--- src/rtl/imem_boot_loader.sv ---
// -----------------------------------------------------------------------------
// imem_boot_loader
//   Byte-stream program loader. This block drives the write side of the
//   RISCV_top instruction memory. It receives a framed program image over a
//   valid/ready byte interface and writes 32-bit words to IMEM at byte
//   addresses 0, 4, 8, and so on. It holds the core in reset until a frame
//   has loaded and its checksum matches, and then it releases the core.
//
//   Frame format: SYNC, LEN_LO, LEN_HI, 4*LEN data bytes, CSUM
//     - Data bytes are little-endian within each word.
//     - CSUM is the XOR of LEN_LO, LEN_HI and every data byte.
//
// Ports
//   clk_i           clock, rising edge
//   rst_i           synchronous active-high reset
//   rx_valid_i      rx_data_i holds a byte
//   rx_data_i       incoming byte
//   rx_ready_o      loader accepts a byte (transfer = valid & ready)
//   imem_we_o       one-cycle IMEM write strobe
//   imem_addr_o     IMEM byte address (word index * 4)
//   imem_wdata_o    instruction word
//   core_rst_o      active-high reset to the core
//   load_done_o     frame loaded and checksum correct
//   load_err_o      length or checksum error
//   words_loaded_o  words written in the current or last frame
//
// States
//   state  | meaning
//   IDLE   | waiting for SYNC; all other bytes are dropped
//   LEN0   | capture LEN_LO
//   LEN1   | capture LEN_HI and range-check the length
//   DATA   | assemble the next word from 4 bytes
//   WR     | one-cycle IMEM write, rx_ready low
//   CSUM   | compare the checksum byte with the running XOR
//   DONE   | image accepted, core released; SYNC restarts
//   ERR    | length or checksum failure, core held; SYNC restarts
// -----------------------------------------------------------------------------
module imem_boot_loader #(
    parameter int          ADDR_W    = 32,
    parameter int          MAX_WORDS = 256,
    parameter logic [7:0]  SYNC_BYTE = 8'hA5
) (
    input  logic              clk_i,
    input  logic              rst_i,
    input  logic              rx_valid_i,
    input  logic [7:0]        rx_data_i,
    output logic              rx_ready_o,
    output logic              imem_we_o,
    output logic [ADDR_W-1:0] imem_addr_o,
    output logic [31:0]       imem_wdata_o,
    output logic              core_rst_o,
    output logic              load_done_o,
    output logic              load_err_o,
    output logic [15:0]       words_loaded_o
);

    typedef enum logic [2:0] {
        S_IDLE,
        S_LEN0,
        S_LEN1,
        S_DATA,
        S_WR,
        S_CSUM,
        S_DONE,
        S_ERR
    } state_e;

    state_e             state_q, state_d;
    logic [7:0]         len_lo_q, len_lo_d;
    logic [15:0]        len_q, len_d;
    logic [15:0]        idx_q, idx_d;
    logic [15:0]        words_q, words_d;
    logic [7:0]         xor_q, xor_d;
    logic [31:0]        word_q, word_d;
    logic [1:0]         bcnt_q, bcnt_d;
    logic               rdy_q, rdy_d;
    logic               we_q, we_d;
    logic [ADDR_W-1:0]  addr_q, addr_d;
    logic [31:0]        wdata_q, wdata_d;
    logic               core_rst_q, core_rst_d;
    logic               done_q, done_d;
    logic               err_q, err_d;

    logic               take;
    logic [15:0]        len_full;
    logic [31:0]        word_next;
    logic               is_sync;

    assign take      = rx_valid_i & rdy_q;
    assign len_full  = {rx_data_i, len_lo_q};
    assign word_next = {rx_data_i, word_q[31:8]};
    assign is_sync   = (rx_data_i == SYNC_BYTE);

    always_comb begin
        state_d  = state_q;
        len_lo_d = len_lo_q;
        len_d    = len_q;
        idx_d    = idx_q;
        words_d  = words_q;
        xor_d    = xor_q;
        word_d   = word_q;
        bcnt_d   = bcnt_q;
        we_d     = 1'b0;
        addr_d   = addr_q;
        wdata_d  = wdata_q;

        unique case (state_q)
            S_IDLE, S_DONE, S_ERR: begin
                if (take && is_sync) begin
                    state_d = S_LEN0;
                    idx_d   = '0;
                    words_d = '0;
                    xor_d   = '0;
                    bcnt_d  = '0;
                end
            end
            S_LEN0: begin
                if (take) begin
                    len_lo_d = rx_data_i;
                    xor_d    = xor_q ^ rx_data_i;
                    state_d  = S_LEN1;
                end
            end
            S_LEN1: begin
                if (take) begin
                    len_d = len_full;
                    xor_d = xor_q ^ rx_data_i;
                    if ({16'd0, len_full} > 32'(MAX_WORDS)) begin
                        state_d = S_ERR;
                    end else if (len_full == 16'd0) begin
                        state_d = S_CSUM;
                    end else begin
                        state_d = S_DATA;
                    end
                end
            end
            S_DATA: begin
                if (take) begin
                    word_d = word_next;
                    xor_d  = xor_q ^ rx_data_i;
                    bcnt_d = bcnt_q + 2'd1;
                    if (bcnt_q == 2'd3) begin
                        // Register the write so the strobe, address and data
                        // are all valid during the WR cycle.
                        state_d = S_WR;
                        we_d    = 1'b1;
                        addr_d  = ADDR_W'({idx_q, 2'b00});
                        wdata_d = word_next;
                    end
                end
            end
            S_WR: begin
                idx_d   = idx_q + 16'd1;
                words_d = words_q + 16'd1;
                if ((idx_q + 16'd1) < len_q) begin
                    state_d = S_DATA;
                end else begin
                    state_d = S_CSUM;
                end
            end
            S_CSUM: begin
                if (take) begin
                    if (rx_data_i == xor_q) begin
                        state_d = S_DONE;
                    end else begin
                        state_d = S_ERR;
                    end
                end
            end
            default: begin
                state_d = S_IDLE;
            end
        endcase

        // The status outputs follow the next state, so they line up with
        // the state register on the same edge.
        rdy_d      = (state_d != S_WR);
        core_rst_d = (state_d != S_DONE);
        done_d     = (state_d == S_DONE);
        err_d      = (state_d == S_ERR);
    end

    always_ff @(posedge clk_i) begin
        if (rst_i) begin
            state_q    <= S_IDLE;
            len_lo_q   <= '0;
            len_q      <= '0;
            idx_q      <= '0;
            words_q    <= '0;
            xor_q      <= '0;
            word_q     <= '0;
            bcnt_q     <= '0;
            rdy_q      <= 1'b0;
            we_q       <= 1'b0;
            addr_q     <= '0;
            wdata_q    <= '0;
            core_rst_q <= 1'b1;
            done_q     <= 1'b0;
            err_q      <= 1'b0;
        end else begin
            state_q    <= state_d;
            len_lo_q   <= len_lo_d;
            len_q      <= len_d;
            idx_q      <= idx_d;
            words_q    <= words_d;
            xor_q      <= xor_d;
            word_q     <= word_d;
            bcnt_q     <= bcnt_d;
            rdy_q      <= rdy_d;
            we_q       <= we_d;
            addr_q     <= addr_d;
            wdata_q    <= wdata_d;
            core_rst_q <= core_rst_d;
            done_q     <= done_d;
            err_q      <= err_d;
        end
    end

    assign rx_ready_o     = rdy_q;
    assign imem_we_o      = we_q;
    assign imem_addr_o    = addr_q;
    assign imem_wdata_o   = wdata_q;
    assign core_rst_o     = core_rst_q;
    assign load_done_o    = done_q;
    assign load_err_o     = err_q;
    assign words_loaded_o = words_q;

endmodule
--- config.mk ---
export PLATFORM = ihp-sg13g2
export DESIGN_NAME = imem_boot_loader
export DESIGN_NICKNAME = d
export VERILOG_FILES = /design/src/rtl/imem_boot_loader.sv
export SDC_FILE = /design/constraint.sdc
export NUM_CORES = 1
export LEC_CHECK = 0
export ABC_AREA = 1
export BUFFER_PORTS_ARGS = -buffer_cell sg13g2_buf_2
export CELL_PAD_IN_SITES_DETAIL_PLACEMENT = 1
export CELL_PAD_IN_SITES_GLOBAL_PLACEMENT = 1
export CORE_AREA = 24 24 200 203
export DETAILED_ROUTE_END_ITERATION = 10
export DIE_AREA = 0 0 224 227
export HOLD_SLACK_MARGIN = 0.06
export PLACE_DENSITY = 0.8
export SETUP_SLACK_MARGIN = 0.3
export SLEW_MARGIN = 25
export SYNTH_ARGS = -nofsm -noshare
export SYNTH_HDL_FRONTEND = slang
export SYNTH_SLANG_ARGS = --single-unit
--- constraint.sdc ---
create_clock -name clk_i -period 1.8 [get_ports clk_i]
set_input_delay 0.54 -clock clk_i [delete_from_list [all_inputs] [get_ports clk_i]]
set_output_delay 0.54 -clock clk_i [all_outputs]
set_load 0.05 [all_outputs]
==> impl_metrics.py, run 1 <==
metrics = {
    "outcome": {
        "outcome": "complete, but fails checks",
        "violations": "fanout limit, setup timing",
    },
    "grt": {
        "overflow": 0,
        "gr-usage-metal4": 0.001124,
        "grt_max_degree": 17,
        "grt_util_metal3": 0.1136,
        "grt_pass1_vias": 6811,
        "use_metal2": 0.2039,
        "grt_pass1_wl_um": 45780,
        "antenna_found_initial": 0,
        "grt_use_total": 0.07699,
        "grt_busiest_layer": "Metal2",
    },
    "place": {
        "place.gp.congestion": 0.4975,
        "place_area_sq_mm": 0.01480,
        "portBuffers": 79,
        "hpwl_um": 20920,
    },
    "power": {
        "powerDensity_mw_per_mm2": 543.3,
        "p_leak_nw": 808.1,
        "vdd_drop_max_uv": 6225,
    },
    "logic_synthesis": {
        "ys_ff_latch": 146,
        "synth.area.mux_share": 0,
        "synth_area_sq_mm": 0.01255,
        "syn_inst": 792,
        "postSynthAreaPerCell_sq_um": 15.84,
        "yosysTopAreaCell": "dfrbpq_1",
        "ys_seq_area_frac": 0.5700,
        "netlist-cell-type-count": 29,
        "ys_warn_count": 1,
        "synthXorXnorAreaFrac": 0.01851,
        "synth_compound_area_frac": 0.1628,
        "ys_top_cells_by_area": "dfrbpq_1, nand2_1, o21ai_1",
        "synthSimpleGateAreaFrac": 0.1673,
        "synth_top_area_frac": 0.5700,
        "synth_comb_area_leader": "simple AND/OR/NAND/NOR gates",
    },
    "critical_path": {
        "regToRegSetupSlack_ns": -0.26,
        "cp_data_arrival_time_ns": 2.30,
        "r2r-start": "idx_q[1]",
        "reg2reg_to": "load_done_o",
        "endpoint_kind": "register",
        "path_class": "reg2reg",
        "crit_start": "idx_q[1]",
        "rr_worst_depth": 17,
        "crit_path_max_fanout": 3,
        "cp_data_required_time_ns": 2.04,
        "cp-start-kind": "register",
    },
    "finish": {
        "nets": 1205,
        "final_area_sq_mm": 0.01706,
        "fillers": 2136,
        "antennaDiodeCount": 0,
        "drive_above_1_share": 0.1924,
        "mostFrequentLayoutCell": "tiehi",
        "layout_common_cells": "tiehi, dfrbpq_1, nand2_1, buf_1, o21ai_1",
        "syn2layout_area_growth_pct": 35.92,
        "final_util": 0.5583,
    },
    "clocking": {
        "cts-htree-levels": 5,
        "path_clk_slew_ns": 0.02,
        "cts_inserted_buffers": 49,
        "clk_latency_ns": 0.37,
        "cts.sinks": 146,
        "cts_hold_buf": 0,
        "cts_tree": "done",
        "cts-root-buf": "buf_8",
        "cts.path.max_buffers": 3,
    },
    "route": {
        "drt_pass1_iterations": 4,
        "drt_drc_violations_left": 0,
        "wl_metal2_um": 17180,
        "dr_wl_metal3_um": 11780,
        "wl_um": 29430,
        "drtIter0Drc": 272,
        "vias_per_cell": 5.204,
        "route.metal4.wl_um": 457,
        "drtAntennaViolNets": 0,
        "wl_per_cell_um": 24.40,
        "vias": 6276,
    },
    "sta": {
        "maxSlewViolCount": 0,
        "post-route-period-util": 1.142,
        "setup_viol": 7,
        "tns_ns": -1.289,
        "rsz0062_at_grt": "yes",
        "drv_fanout": 1,
        "finalHoldViolCount": 0,
        "timing.slew.headroom": 0.8712,
        "setup_ws_ns": -0.2565,
        "fin_crit_ns": 2.056,
        "final.setup_skew_ns": 0.006200,
        "clock.fmax_mhz": 486.3,
        "worstMarginPinSlew_ns": 0.3231,
    },
    "floorplanning": {
        "die_h_um": 227,
        "core_area_sq_mm": 0.03055,
        "rows": 46,
        "io_pins": 96,
        "initial_core_util": 0.4108,
        "dieArea_sq_mm": 0.05085,
        "dieWidth_um": 224,
        "taps": 0,
    },
    "hold_path": {
        "holdPathEnd": "imem_addr_o[8]",
        "holdCritStartpoint": "imem_addr_o[8]",
        "hp-class": "reg2reg",
        "whs_path_depth": 2,
    },
    "job": {
        "maxCapViolations": 0,
    },
}
[critical path: stages, from the launching register on]
cell	delay, ns
dfrbpq_1	0.18
nand2_2	0.07
nor2b_2	0.07
nand3_1	0.16
nor2_2	0.10
nand3_1	0.18
nor2_2	0.13
nand3_1	0.13
nor2_2	0.12
nand3_1	0.13
nand3b_1	0.19
nand2_2	0.07
a21oi_2	0.06
nand2_2	0.04
nand3_1	0.10
nand2_2	0.06
nand2_2	0.08
nor2b_2	0.06
[per-stage QoR]
step / setup slack [ns] / power, mW / instances / hold slack, ns
4_1_cts: -0.07704 / 9.260 / 1187 / 0.2904
5_1_grt: -0.4308 / 9.582 / 1206 / 0.3049
3_5_place_dp: -0.08839 / 5.414 / 1069 / 0.2824
3_3_place_gp: 0.01587 / 5.388 / 1069 / 0.2780
6_report: -0.2565 / 9.266 / 1206 / 0.2867
2_1_floorplan: -0.01752 / 5.215 / 952 / 0.2646
[power breakdown]
part	switching, mW	internal (mW)
Combinational	0.563	0.262
Sequential	0.0518	4.57
Clock	1.17	2.66
Total	1.78	7.48
[area by class of cell]
cell class                 instances  area, sq um  area share
clock buffer                      49         1504     0.08819
tie                              162         1176     0.06894
timing repair buffer             250         2134      0.1251
multi-input combinational        494         4498      0.2637
sequential                       146         7160      0.4198
clock inverter                    14        76.20    0.004468
inverter                          91        508.0     0.02979
[cells in the mapped netlist]
master / count
tiehi: 1
nor2_1: 35
nand3_1: 22
a21oi_2: 1
nand4_1: 6
tielo: 1
nand2b_1: 6
o21ai_1: 109
a221oi_1: 10
nand2_1: 150
dlygate4sd2_1: 1
a21oi_1: 95
nor2b_1: 2
nand2_2: 14
nor4_1: 6
nor2_2: 6
xnor2_1: 7
dfrbpq_1: 146
nor3_1: 6
a22oi_1: 3
buf_16: 1
xor2_1: 9
and2_1: 2
buf_4: 3
inv_1: 91
buf_1: 53
nand3b_1: 2
nor2b_2: 3
buf_8: 1
[routing by layer]
metal	share of wire	up-vias
Metal2	0.58	2832
Metal4	0.016	4
Metal5	0.00031	-
Metal3	0.40	82
Metal1	-	3358
[worst max path at each step]
stage                        endpoint  slack, ns  depth (start not counted)
final                     load_done_o      -0.26                         17
after floorplan           load_done_o      -0.02                         19
after global routing      load_done_o      -0.43                         18
after detailed placement  load_done_o      -0.09                         19
after global placement    load_done_o       0.02                         19
after CTS                 load_done_o      -0.08                         17
[sequential cells by signal, indices dropped and copies added, names as in the netlist]
| name | flops |
|---|---|
| imem_wdata_o | 32 |
| idx_q | 16 |
| imem_we_o | 1 |
| words_loaded_o | 16 |
| bcnt_q | 2 |
| len_q | 16 |
| len_lo_q | 8 |
| core_rst_o | 1 |
| imem_addr_o | 16 |
| rx_ready_o | 1 |
| load_err_o | 1 |
| load_done_o | 1 |
| xor_q | 8 |
| state_q | 3 |
| word_q | 24 |
[what timing repair did]
| action | 4_1_cts | 5_1_grt |
|---|---|---|
| setup endpoints to repair | 12 | 87 |
| pin swaps | 20 | 29 |
| setup buffers | 55 | 19 |
| resized for setup | 11 | 30 |
[cells by family after synthesis]
logic type,count (synthesis)
AO/OA/AOI/OAI,218
AND/OR/NAND/NOR,260
flip-flops,146
other,2
XOR/XNOR,16
buffers and inverters,150
Note: power is estimated with default switching activity, not from simulation.
==> run 2: changes to the inputs <==
--- a/config.mk
+++ b/config.mk
@@ -9,11 +9,11 @@
 export BUFFER_PORTS_ARGS = -buffer_cell sg13g2_buf_2
 export CELL_PAD_IN_SITES_DETAIL_PLACEMENT = 1
 export CELL_PAD_IN_SITES_GLOBAL_PLACEMENT = 1
-export CORE_AREA = 24 24 200 203
+export CORE_AREA = 24 24 215 218
 export DETAILED_ROUTE_END_ITERATION = 10
-export DIE_AREA = 0 0 224 227
+export DIE_AREA = 0 0 239 242
 export HOLD_SLACK_MARGIN = 0.06
-export PLACE_DENSITY = 0.8
+export PLACE_DENSITY = 0.7
 export SETUP_SLACK_MARGIN = 0.3
 export SLEW_MARGIN = 25
 export SYNTH_ARGS = -nofsm -noshare
==> impl_metrics.py, run 2 (same netlist as run 1, synthesis figures left out) <==
metrics = {
    "floorplanning": {
        "die_h_um": 242,
        "io_pins": 96,
        "rows": 50,
        "core_area_sq_mm": 0.03602,
        "taps": 0,
        "initial_core_util": 0.3484,
        "dieArea_sq_mm": 0.05784,
        "dieWidth_um": 239,
    },
    "critical_path": {
        "path_common_cell": "buf_1",
        "crit_path_top_delay_cell": "dfrbpq_2",
        "endpoint_kind": "register",
        "cp_data_arrival_time_ns": 2.23,
        "path_class": "reg2reg",
        "critical-path-max-stage-delay_ns": 0.19,
        "reg2reg_to": "idx_q[15]",
        "cp-start-kind": "register",
        "path_buf_inv": 7,
        "rr_worst_depth": 20,
        "regToRegSetupSlack_ns": -0.17,
        "r2r-start": "idx_q[0]",
        "cp_data_required_time_ns": 2.06,
        "crit_path_max_fanout": 3,
        "path_delay_family": "simple AND/OR/NAND/NOR gates",
        "crit_chain": "nand2_2, nor2b_2, nand3_1, nor2_2, nand3_1, nor2_2, nand3_1, nor2_2, buf_1, nand4_1, buf_2, nand2_2, nand2_2, buf_1, buf_1, buf_1, buf_1, buf_2, nand2_2, a21oi_2",
    },
    "clocking": {
        "cts_inserted_buffers": 49,
        "clk_latency_ns": 0.38,
        "cts_hold_buf": 0,
        "path_clk_slew_ns": 0.03,
        "cts-htree-levels": 5,
        "cts.path.max_buffers": 3,
        "cts_tree": "done",
        "cts.sinks": 146,
        "cts-root-buf": "buf_8",
    },
    "hold_path": {
        "whs_path_depth": 2,
        "hp-class": "reg2reg",
        "holdPathEnd": "imem_addr_o[4]",
        "holdCritStartpoint": "imem_addr_o[4]",
    },
    "sta": {
        "setup_viol": 8,
        "tns_ns": -0.9061,
        "setup_ws_ns": -0.1671,
        "maxSlewViolCount": 0,
        "final.setup_skew_ns": 0.01817,
        "fin_crit_ns": 1.967,
        "rsz0062_at_grt": "yes",
        "post-route-period-util": 1.093,
        "timing.slew.headroom": 0.8715,
        "clock.fmax_mhz": 508.4,
        "finalHoldViolCount": 0,
        "drv_fanout": 1,
        "worstMarginPinSlew_ns": 0.3223,
    },
    "route": {
        "vias": 6248,
        "vias_per_cell": 5.105,
        "wl_um": 29190,
        "drtIter0Drc": 253,
        "drtAntennaViolNets": 0,
        "wl_per_cell_um": 23.85,
        "drt_drc_violations_left": 0,
        "drt_pass1_iterations": 4,
    },
    "finish": {
        "antennaDiodeCount": 0,
        "final_area_sq_mm": 0.01720,
        "drive_above_1_share": 0.1904,
        "syn2layout_area_growth_pct": 37.07,
        "final_util": 0.4776,
        "layout_common_cells": "buf_1, tiehi, dfrbpq_1, nand2_1, buf_2",
        "mostFrequentLayoutCell": "buf_1",
        "nets": 1223,
        "largest_register_ffs": 32,
    },
    "power": {
        "combPwrFrac": 0.089,
        "switching_share": 0.1933,
        "p_sw_mw": 1.797,
        "p_leak_nw": 1147,
        "clkPwrFrac": 0.415,
        "power.sequential.fraction": 0.497,
        "p_int_mw": 7.500,
        "powerDensity_mw_per_mm2": 540.6,
        "vdd_drop_max_uv": 15000,
    },
    "grt": {
        "overflow": 0,
        "grt_pass1_wl_um": 44840,
        "antenna_found_initial": 0,
        "grt_pass1_vias": 6706,
        "grt_max_degree": 17,
        "grt_use_total": 0.06634,
    },
    "job": {
        "maxCapViolations": 0,
    },
    "place": {
        "place_area_sq_mm": 0.01480,
        "place.gp.congestion": 0.5015,
        "hpwl_um": 20710,
        "portBuffers": 79,
    },
    "outcome": {
        "outcome": "complete, but fails checks",
        "violations": "fanout limit, setup timing",
    },
}
[run 2: changes by cell type in the layout (fill, tap and decap cells not counted), sizes merged]
cell / change
buf: +18
[run 2: power by group through the flow]
stage | Sequential, mW | Clock, mW | Combinational, mW
CTS | 4.62 | 3.90 | 0.794
global placement | 4.65 | 0 | 0.757
detailed placement | 4.66 | 0 | 0.773
finish | 4.62 | 3.86 | 0.824
floorplan | 4.66 | 0 | 0.551
global route | 4.62 | 4.07 | 0.934
[run 2: timing repair]
action	4_1_cts	5_1_grt
setup buffers	60	30
resized for setup	6	38
pin swaps	19	24
endpoints found under the hold margin	0	0
setup endpoints to repair	12	35
[run 2: final cells by class]
cell class / instances / area (sq um)
clock buffer: 49 / 1504
clock inverter: 14 / 76.20
fill: 2548 / 18820
inverter: 91 / 504.4
multi-input combinational: 494 / 4498
sequential: 146 / 7163
tie: 162 / 1176
timing repair buffer: 268 / 2279
[run 2: per-layer routing]
metal	up-vias	wire length [um]	share of wire	GRT usage
Metal3	45	12610	0.43	0.1052
Metal1	3377	-	-	-
Metal5	-	51	0.0017	0
Metal4	2	246	0.0084	0
Metal2	2824	16280	0.56	0.1669
[run 2: per-stage QoR]
step | hold WS (ns) | worst slack, ns | power (mW) | instances
6_report | 0.2867 | -0.1671 | 9.298 | 1224
5_1_grt | 0.2616 | -0.4553 | 9.632 | 1224
4_1_cts | 0.2904 | -0.1355 | 9.305 | 1194
3_5_place_dp | 0.2821 | -0.1511 | 5.430 | 1071
3_3_place_gp | 0.2775 | -0.04695 | 5.411 | 1071
2_1_floorplan | 0.2646 | -0.01752 | 5.215 | 952
[run 2: how the worst max path moves through the flow]
stage,from,cells past startpoint,slack [ns],to
2_1_floorplan,idx_q[0],19,-0.02,load_done_o
3_3_place_gp,idx_q[0],19,-0.05,load_done_o
3_5_place_dp,idx_q[1],16,-0.15,load_done_o
4_1_cts,idx_q[0],17,-0.14,load_done_o
5_1_grt,idx_q[1],20,-0.46,load_done_o
6_report,idx_q[0],20,-0.17,idx_q[15]
[run 2: worst reg2reg max path, stage by stage, from the launching register on]
cell and delay [ns]:
dfrbpq_2 0.19, nand2_2 0.05, nor2b_2 0.05, nand3_1 0.10, nor2_2 0.08, nand3_1 0.14, nor2_2 0.10, nand3_1 0.14
nor2_2 0.13, buf_1 0.09, nand4_1 0.09, buf_2 0.12, nand2_2 0.05, nand2_2 0.06, buf_1 0.07, buf_1 0.06
buf_1 0.07, buf_1 0.07, buf_2 0.08, nand2_2 0.04, a21oi_2 0.06
